===== config.mk =====
export PLATFORM = asap7
export DESIGN_NAME = kronos_fetch
export DESIGN_NICKNAME = d
export VERILOG_FILES = /design/src/rtl/kronos_fetch.sv
export SDC_FILE = /design/constraint.sdc
export NUM_CORES = 1
export LEC_CHECK = 0
export BUFFER_PORTS_ARGS = -buffer_cell BUFx2_ASAP7_75t_R
export CAP_MARGIN = 20
export CORE_AREA = 2 2 18.5 18.7
export CORNER = TC
export DETAILED_ROUTE_END_ITERATION = 10
export DIE_AREA = 0 0 20.5 20.7
export PLACE_DENSITY = 0.73
export SYNTH_ARGS = -nofsm -noshare
export SYNTH_HDL_FRONTEND = slang
export SYNTH_SLANG_ARGS = --single-unit

===== constraint.sdc =====
# times in ps, capacitances in fF
create_clock -name clk -period 260 [get_ports clk]
set_input_delay 13 -clock clk [delete_from_list [all_inputs] [get_ports clk]]
set_output_delay 13 -clock clk [all_outputs]
set_load 1 [all_outputs]

===== src/rtl/kronos_fetch.sv =====
// RV32I instruction fetch stage: word fetches over req/ack, with one skid entry in front of the IF/ID pipe.
// Branch redirects flush both buffers. A fetch already in flight is drained and its data discarded.
package kronos_fetch_pkg;
    typedef struct packed {
        logic [31:0] pc;
        logic [31:0] ir;
    } pipeIFID_t;
endpackage

module kronos_fetch
    import kronos_fetch_pkg::*;
#(
    parameter logic [31:0] BOOT_ADDR = 32'h0000_0000
) (
    input  logic        clk,
    input  logic        rst,
    output logic [31:0] instr_addr,
    output logic        instr_req,
    input  logic        instr_ack,
    input  logic [31:0] instr_data,
    input  logic        branch,
    input  logic [31:0] branch_target,
    output pipeIFID_t   pipe_IFID,
    output logic        pipe_out_vld,
    input  logic        pipe_out_rdy
);

    logic [31:0] pc_q, pc_d;
    logic        rst_q, rst_d;
    pipeIFID_t   out_q, out_d;
    logic        out_vld_q, out_vld_d;
    pipeIFID_t   skid_q, skid_d;
    logic        skid_vld_q, skid_vld_d;
    logic        drop_q, drop_d;
    logic [31:0] drop_addr_q, drop_addr_d;
    logic        pend_q, pend_d;

    logic        ack_ok;
    logic        xfer;
    logic        out_free;
    pipeIFID_t   fetched;

    always_comb begin
        instr_req  = ~rst_q & ~skid_vld_q & ~branch;
        // While draining a flushed fetch, the old address stays on the bus.
        instr_addr = drop_q ? drop_addr_q : pc_q;
        ack_ok     = instr_ack & instr_req;
        xfer       = out_vld_q & pipe_out_rdy;
        out_free   = ~out_vld_q | xfer;
        fetched    = '{pc: pc_q, ir: instr_data};

        rst_d       = rst;
        pend_d      = instr_req & ~instr_ack;
        pc_d        = pc_q;
        out_d       = out_q;
        out_vld_d   = out_vld_q;
        skid_d      = skid_q;
        skid_vld_d  = skid_vld_q;
        drop_d      = drop_q;
        drop_addr_d = drop_addr_q;

        if (branch) begin
            out_vld_d  = 1'b0;
            skid_vld_d = 1'b0;
            pc_d       = {branch_target[31:2], 2'b00};
            // An unacked request issued earlier must still complete on the bus.
            drop_d     = (drop_q | pend_q) & ~instr_ack;
            if (!drop_q) begin
                drop_addr_d = pc_q;
            end
        end else if (drop_q) begin
            if (ack_ok) begin
                drop_d = 1'b0;
            end
        end else begin
            if (xfer && skid_vld_q) begin
                out_d      = skid_q;
                out_vld_d  = 1'b1;
                skid_vld_d = ack_ok;
                if (ack_ok) begin
                    skid_d = fetched;
                end
            end else if (ack_ok && out_free) begin
                out_d     = fetched;
                out_vld_d = 1'b1;
            end else if (ack_ok) begin
                skid_d     = fetched;
                skid_vld_d = 1'b1;
            end else if (xfer) begin
                out_vld_d = 1'b0;
            end

            if (ack_ok) begin
                pc_d = pc_q + 32'd4;
            end
        end
    end

    always_ff @(posedge clk) begin
        rst_q <= rst_d;
        if (rst) begin
            pc_q        <= BOOT_ADDR;
            out_q       <= '0;
            out_vld_q   <= 1'b0;
            skid_q      <= '0;
            skid_vld_q  <= 1'b0;
            drop_q      <= 1'b0;
            drop_addr_q <= '0;
            pend_q      <= 1'b0;
        end else begin
            pc_q        <= pc_d;
            out_q       <= out_d;
            out_vld_q   <= out_vld_d;
            skid_q      <= skid_d;
            skid_vld_q  <= skid_vld_d;
            drop_q      <= drop_d;
            drop_addr_q <= drop_addr_d;
            pend_q      <= pend_d;
        end
    end

    assign pipe_IFID    = out_q;
    assign pipe_out_vld = out_vld_q;

endmodule


==> results of run 1 <==
[sequential cells by signal, summed over array words and instances (netlist names)]
name,flops
pipe_IFID,62
skid_q,62
drop_addr_q,32
pc_q,30
drop_q,1
pend_q,1
pipe_out_vld,1
rst_q,1
skid_vld_q,1
[where the power goes]
| part | switching, mW | leakage (nW) | internal (mW) |
|---|---|---|---|
| Combinational | 0.157 | 146 | 0.194 |
| Sequential | 0.0230 | 42.6 | 0.910 |
| Clock | 0.355 | 9.06 | 0.441 |
[worst register-to-register path, delay by kind of cell, from the launching register on]
family	cells	stage delay, ps
buffers and inverters	1	26
flip-flops	1	60
AND/OR/NAND/NOR	3	131
AO/OA/AOI/OAI	2	66
[cell type report]
cell class / instances / area share [%]
clock inverters: 8 / 0.5826
multi-input cells: 618 / 38.02
clock buffers: 24 / 2.752
inverters: 135 / 3.120
well taps: 122 / 1.871
tie cells: 2 / 0.04600
flip-flops and latches: 191 / 29.30
repair buffers: 510 / 24.31
[cell usage after synthesis]
cell,n,area share [%]
NAND2x1,159,10
AO221x1,4,0.42
AND2x2,7,0.44
DFFHQNx1,191,40
AO21x1,42,2.7
OR4x1,18,1.3
AOI221x1,1,0.15
AO32x1,8,0.67
OR2x2,12,0.76
XNOR2x2,8,0.93
NOR2x1,11,0.70
AOI211x1,67,8.5
INVx1,135,4.3
NOR3x1,2,0.23
OA31x2,1,0.16
OAI21x1,12,1.0
BUFx4f,2,0.17
AND3x1,11,0.70
AO22x1,7,0.66
OR4x2,2,0.17
BUFx3,7,0.44
OR3x1,21,1.3
BUFx6f,5,0.53
NAND3x1,1,0.12
AOI21x1,4,0.34
OA211x2,163,14
AND4x1,5,0.37
XNOR2x1,2,0.25
OR5x1,4,0.34
OR3x2,1,0.074
TIELOx1,1,0.032
BUFx2,94,5.0
OA21x2,45,3.3
[placed cells by master, fill, tap and decap left out, types with 42 or more instances in the layout]
cell / n
BUFx2: 325
DFFHQNx1: 189
OA211x2: 163
INVx1: 134
BUFx3: 113
NAND2x1: 99
AOI211x1: 67
NAND2x2: 60
OA21x2: 45
AO21x1: 42
[routing by layer]
metal / vias up / part of all wire, % / GRT usage, %
M1: 4481 / - / -
M5: 0 / 2.2 / 1.870
M4: 98 / 12 / 2.894
M7: - / 0 / 0
M6: 0 / 0 / 0
M3: 777 / 49 / 20.10
M2: 6281 / 37 / 23.90
[path summary, 6_finish.rpt]
kind,depth (start not counted),start,end,slack [ps]
max,6,pc_q[12],pc_q[23],-31
min reg2reg,1,pipe_IFID[54],pipe_IFID[54],58
max reg2reg,6,pc_q[12],pc_q[23],-31
min,6,branch_target[27],pc_q[27],4
[logic make-up after synthesis]
group                  synth area share (%)
flip-flops                            40.24
XOR/XNOR                              1.180
AND/OR/NAND/NOR                       16.59
AO/OA/AOI/OAI                         31.60
buffers and inverters                 10.36
other                               0.03161
[timing repair]
| item | CTS | global route |
|---|---|---|
| setup buffers | 20 | 10 |
| cloned | 19 | 6 |
| hold buffers | 182 | 2 |
| gates resized for setup | 98 | 45 |
| pin swaps | 95 | 39 |
| endpoints found under the setup margin | 132 | 207 |
| endpoints found under the hold margin | 122 | 2 |
[through the flow]
stage / power [mW] / std cells
6_report: 2.081 / 1610
2_1_floorplan: 1.149 / 1054
4_1_cts: 2.069 / 1593
3_5_place_dp: 1.243 / 1341
3_3_place_gp: 1.240 / 1341
5_1_grt: 2.125 / 1610
==> impl_metrics.ini, run 1 <==
[status]
status = finished with violations
violations = negative setup slack

[min_path]
hold_path.class = in -> reg

[clocking]
ctsLongestPathBuffers = 2
cts_sinks = 191
numCtsBuffers = 17
cts_tree = built
clkLatencyLatePin_ps = 88
clk_pin_slew_ps = 19
htree_levels = 4
cts-root-buf = BUFx4

[synth]
synth.distinct_cells = 33
yosysWarnings = 1
syn-cell-area_um2 = 138.4
syn_area_per_cell_um2 = 0.1314
netlist_instances = 1053
synth-seq-area-share_pct = 40.24
synth_seq_cells = 191

[cells_and_area]
final_nets = 1544
nFillCells = 1251
design_area_um2 = 190.2
area_growth_syn_to_layout_pct = 37.42
regArea_um2 = 55.72
multi_input_comb_area_um2 = 72.30
num_antenna_cells = 0
drive_gt1_share_pct = 57.06
final_util_pct = 70.34

[setup_path]
critPathCaptureType = register
cp_top_family = simple AND/OR/NAND/NOR gates
required_ps = 338
critPathSlowestCell = DFFHQNx1
critPathMaxStageDelay_ps = 60
path_buf_inv = 1
setup.worst_path.class = reg -> reg
cp-start-kind = register
arrival_ps = 369
crit_fanout = 4
path_cells = BUFx3 -> OR4x1 -> OR4x1 -> OR3x1 -> OA211x2 -> OA211x2

[pwr]
powerDensity_nw_per_um2 = 10940
leakage_nw = 197.2
ir_worst_vdd_uv = 4926

[timing]
drv_slew = 0
rsz0062_at_grt = yes
final_hold_viol_count = 0
max_slew.worst_pin.slew_ps = 117.4
setup_ws_ps = -31.45
tns_ps = -4215
max_freq_mhz = 3431
finalSetupViolCount = 183
hold_ws_ps = 3.552
timing.slew.headroom_pct = 63.31
finalCritPeriodShare_pct = 112.1
skew_ps = 7.377
fin_crit_ps = 291.4

[routing]
ant_nets = 0
wl_m2_um = 1369
wl_per_cell_um = 2.278
drt_iter0_markers = 291
route.m3.wl_um = 1788
wl_um = 3668
drcViolationCount = 0
vias = 11640
viasPerCell = 7.228
dr.pass1.iters = 4
dr_wl_m4_um = 429

[placement]
place_area_um2 = 158.7
dp_hpwl_um = 2335
port_buffers = 162
gp_congestion = 0.5864
post-place-ws_ps = -33.11

[floorplan]
coreArea_um2 = 270.4
die_w_um = 20.50
dieArea_um2 = 424.4
placementRows = 61
start_util_pct = 51.19
fp.dieH_um = 20.70
io_pins = 167

[global_routing]
grt_pass1_wl_um = 5598
grt_usage_pct = 10.03
grt_pass1_vias = 10580
grt_max_degree = 47
grt.overflow.total = 0

[job]
maxCapViolCount = 0
Note: power is estimated with default switching activity, not from simulation.
==> run 2: changes to the inputs <==
--- a/config.mk
+++ b/config.mk
@@ -7,10 +7,10 @@
 export LEC_CHECK = 0
 export BUFFER_PORTS_ARGS = -buffer_cell BUFx2_ASAP7_75t_R
 export CAP_MARGIN = 20
-export CORE_AREA = 2 2 18.5 18.7
+export CORE_AREA = 2 2 15.9 21.7
 export CORNER = TC
 export DETAILED_ROUTE_END_ITERATION = 10
-export DIE_AREA = 0 0 20.5 20.7
+export DIE_AREA = 0 0 17.9 23.7
 export PLACE_DENSITY = 0.73
 export SYNTH_ARGS = -nofsm -noshare
 export SYNTH_HDL_FRONTEND = slang
==> impl_metrics.ini, run 2 (synthesized netlist as in run 1, its figures left out) <==
[setup_path]
worstRegToRegCells = 6
r2r-end = pc_q[21]
setup.worst_path.class = reg -> reg
reg2reg_setup_slack_ps = -40
arrival_ps = 367
critPathCaptureType = register
required_ps = 327
r2r-start = pc_q[5]
crit_fanout = 8
cp-start-kind = register

[cells_and_area]
multi_input_comb_area_um2 = 74.12
regArea_um2 = 55.72
final_cell_mix = BUFx2 (318), DFFHQNx1 (189), OA211x2 (163)
final_nets = 1538
drive_gt1_share_pct = 58.99
num_antenna_cells = 0
nFillCells = 1229
final_common_cell = BUFx2
final_util_pct = 71.85
area_growth_syn_to_layout_pct = 39.53

[timing]
skew_ps = 5.734
drv_slew = 0
finalCritPeriodShare_pct = 115.3
finalSetupViolCount = 175
max_freq_mhz = 3336
max_slew.worst_pin.slew_ps = 131.3
timing.slew.headroom_pct = 58.98
rsz0062_at_grt = yes
fin_crit_ps = 299.7
setup_ws_ps = -39.73
final_hold_viol_count = 0
hold_ws_ps = 5.232

[min_path]
whs_path_depth = 5
min-delay-start = branch_target[17]
holdPathEnd = pc_q[17]
hold_path.class = in -> reg

[routing]
dr_wl_m4_um = 333
drcViolationCount = 0
wl_um = 3643
ant_nets = 0
wl_m2_um = 1342
drt_iter0_markers = 254
wl_per_cell_um = 2.243
vias = 11480
dr.pass1.iters = 4
route.m3.wl_um = 1874
viasPerCell = 7.071

[clocking]
ctsLongestPathBuffers = 2
clkLatencyLatePin_ps = 86
clk_pin_slew_ps = 18
cts_sinks = 191
cts_tree = built
htree_levels = 4
numCtsBuffers = 17
cts-root-buf = BUFx4

[pwr]
leakage_nw = 203.6
ir_worst_vdd_uv = 6006
powerDensity_nw_per_um2 = 10740
p_total_mw = 2.074

[floorplan]
die_w_um = 17.90
coreArea_um2 = 268.7
start_util_pct = 51.50
dieArea_um2 = 424.2
fp.dieH_um = 23.70
io_pins = 167
placementRows = 72

[global_routing]
grt.overflow.total = 0
grt_pass1_wl_um = 5612
grt_max_degree = 49
grt_pass1_vias = 10740
grt_usage_pct = 10.03

[status]
status = finished with violations
violations = negative setup slack

[placement]
gp_congestion = 0.5458
dp_hpwl_um = 2347
port_buffers = 162

[job]
maxCapViolCount = 0
## run 2: what timing repair did
item	CTS	global route
endpoints found under the setup margin	147	194
hold buffers	187	0
endpoints found under the hold margin	104	0
cloned	19	8
setup buffers	16	15
pin swaps	46	96
resized for setup	133	85
## run 2: cell type report
cell class	count	area share [%]
multi-input combinational	618	38.39
inverter	135	3.073
clock inverter	5	0.2039
clock buffer	25	2.892
tie	2	0.04530
sequential	191	28.86
timing repair buffer	504	24.37
tap	144	2.175
## run 2: worst max-delay path, stage by stage (launching register included)
cell      delay, ps
DFFHQNx1         54
OR4x1            51
OR4x1            51
BUFx6f           27
OR5x1            42
OA211x2          37
AOI211x1         16
## run 2: per-stage QoR
step | setup WS (ps) | area [um^2] | TNS [ps] | instances
floorplan | -34.75 | 142.6 | -1516 | 1054
global placement | -26.24 | 158.9 | -274.4 | 1356
detailed placement | -29.27 | 158.9 | -386.1 | 1356
CTS | -34.67 | 188.0 | -3209 | 1608
global route | -46.77 | 193.1 | -5308 | 1624
finish | -39.73 | 193.1 | -4163 | 1624
## run 2: power breakdown
| part | switching [mW] | total, mW | internal (mW) |
|---|---|---|---|
| registers | 0.0235 | 0.936 | 0.913 |
| clock network | 0.323 | 0.783 | 0.460 |
| logic | 0.159 | 0.355 | 0.196 |
| total | 0.505 | 2.07 | 1.57 |
## run 2: worst max path at each step
stage | startpoint | end | cells after the start
finish | pc_q[5] | pc_q[21] | 6
global placement | pc_q[8] | pc_q[26] | 6
global route | pc_q[5] | pc_q[21] | 6
floorplan | pc_q[6] | pc_q[27] | 7
CTS | drop_q | instr_addr[23] | 6
detailed placement | pc_q[8] | pc_q[26] | 6
## run 2: per-layer routing
metal  share of wire [%]  GRT usage [%]  vias to the layer above
M7                     0              0                        -
M6                     0              0                        0
M5                   2.6          2.313                        0
M4                   9.1          3.362                       95
M3                    51          21.02                      651
M2                    37          21.87                     6271
M1                     -              -                     4466
==> run 3: changes to the inputs <==
--- a/config.mk
+++ b/config.mk
@@ -15,3 +15,4 @@
 export SYNTH_ARGS = -nofsm -noshare
 export SYNTH_HDL_FRONTEND = slang
 export SYNTH_SLANG_ARGS = --single-unit
+export TNS_END_PERCENT = 20
==> impl_metrics.ini, run 3 (synthesized netlist as in run 1, its figures left out) <==
[timing]
rsz0062_at_grt = yes
max_slew.worst_pin.slew_ps = 120.0
tns_ps = -2108
drv_slew = 0
finalCritPeriodShare_pct = 112.6
setup_ws_ps = -32.84
max_freq_mhz = 3415
timing.slew.headroom_pct = 62.50
skew_ps = 6.296
finalSetupViolCount = 135
fin_crit_ps = 292.8
final_hold_viol_count = 0

[global_routing]
grt_pass1_wl_um = 5390
grt_pass1_vias = 10540
grt.overflow.total = 0
grt_usage_pct = 9.604
grt_max_degree = 46

[routing]
ant_nets = 0
wl_per_cell_um = 2.164
dr.pass1.iters = 4
wl_um = 3445
drcViolationCount = 0
viasPerCell = 7.072
route.m3.wl_um = 1707
vias = 11260
drt_iter0_markers = 233
wl_m2_um = 1297
dr_wl_m4_um = 338

[clocking]
numCtsBuffers = 17
clkLatencyLatePin_ps = 87
cts-root-buf = BUFx4
cts_sinks = 191
ctsLongestPathBuffers = 2
clk_pin_slew_ps = 18
htree_levels = 4
cts_tree = built

[placement]
placedCellCount = 1353
place_area_um2 = 158.4
gp_congestion = 0.5458
port_buffers = 162
dp_hpwl_um = 2296

[setup_path]
setup.worst_path.class = reg -> reg
critPathMaxStageDelay_ps = 54
arrival_ps = 361
critPathSlowestCell = DFFHQNx1
required_ps = 328
crit_top_cell = OR4x1
critPathCaptureType = register
crit_fanout = 8
cp-start-kind = register
path_cells = OR4x1 -> OR4x1 -> BUFx6f -> OR5x1 -> OA211x2 -> AOI211x1

[floorplan]
io_pins = 167
die_w_um = 17.90
coreArea_um2 = 268.7
start_util_pct = 51.50
dieArea_um2 = 424.2
fp.dieH_um = 23.70
placementRows = 72

[status]
status = finished with violations
violations = negative setup slack

[cells_and_area]
area_growth_syn_to_layout_pct = 31.60
final_nets = 1504
final_common_cell = BUFx2
stdcell_count = 1592
num_antenna_cells = 0
final_util_pct = 67.77
design_area_um2 = 182.1
drive_gt1_share_pct = 52.97
final_cell_mix = BUFx2 (343), DFFHQNx1 (190), OA211x2 (163)

[pwr]
powerDensity_nw_per_um2 = 11320
ir_worst_vdd_uv = 4645
leakage_nw = 179.7

[job]
maxCapViolCount = 0

[min_path]
hold_path.class = in -> reg
-- run 3: cell types whose count changed in the layout (fill, tap and decap cells not counted), moves of 2 or more --
| cell | delta |
|---|---|
| BUFx12f | -19 |
| BUFx10 | +2 |
| BUFx2 | +25 |
| INVx3 | -3 |
| NAND2x1 | +71 |
| BUFx3 | -22 |
| AND2x2 | +2 |
| AND2x4 | -2 |
| BUFx4 | -4 |
| BUFx6f | -12 |
| NAND2x2 | -71 |
-- run 3: worst max-delay path, delay by kind of cell (launching register included) --
| kind | cells | cell delay (ps) |
|---|---|---|
| flip-flops | 1 | 54 |
| buffers and inverters | 1 | 27 |
| AND/OR/NAND/NOR | 3 | 138 |
| AO/OA/AOI/OAI | 2 | 53 |
-- run 3: stage by stage --
| stage | setup WS [ps] | power [mW] | hold slack (ps) |
|---|---|---|---|
| 4_1_cts | -30.10 | 2.067 | 0.1793 |
| 6_report | -32.84 | 2.062 | 4.903 |
| 5_1_grt | -37.82 | 2.106 | 0.2725 |
| 3_5_place_dp | -25.44 | 1.236 | 42.28 |
| 3_3_place_gp | -23.80 | 1.234 | 43.48 |
| 2_1_floorplan | -34.88 | 1.148 | 2.394 |
-- run 3: metal layers --
layer  vias to the layer above  part of all wire, %  global-route usage [%]
M1                        4401                    -                       -
M2                        6117                   38                   21.11
M3                         650                   50                   20.05
M4                          91                  9.8                   3.069
M5                           0                  3.0                   2.276
M6                           0                    0                       0
M7                           -                    0                       0
-- run 3: cell type report --
class / instances / area (um^2)
multi-input combinational: 618 / 69.79
sequential: 191 / 55.71
clock buffer: 29 / 5.963
tap: 144 / 4.199
fill: 1304 / 86.62
tie: 2 / 0.08748
clock inverter: 3 / 0.2770
timing repair buffer: 470 / 40.15
inverter: 135 / 5.934
-- run 3: power by group --
part | switching [mW] | internal [mW]
sequential | 0.0226 | 0.913
clock | 0.323 | 0.480
combinational | 0.149 | 0.175
-- run 3: timing repair --
item / CTS / global route
pin swaps: 33 / 51
endpoints found under the setup margin: 177 / 179
resized for setup: 43 / 4
gates cloned: 9 / 1
setup buffers: 5 / 5
endpoints found under the hold margin: 117 / 3
hold buffers: 184 / 3
-- run 3: final timing paths --
kind         slack [ps]  depth (start not counted)       endpoint     startpoint
min                   5                          4          rst_q            rst
max reg2reg         -33                          6       pc_q[27]        pc_q[8]
min reg2reg          58                          1  pipe_IFID[26]  pipe_IFID[26]
max                 -33                          6       pc_q[27]        pc_q[8]
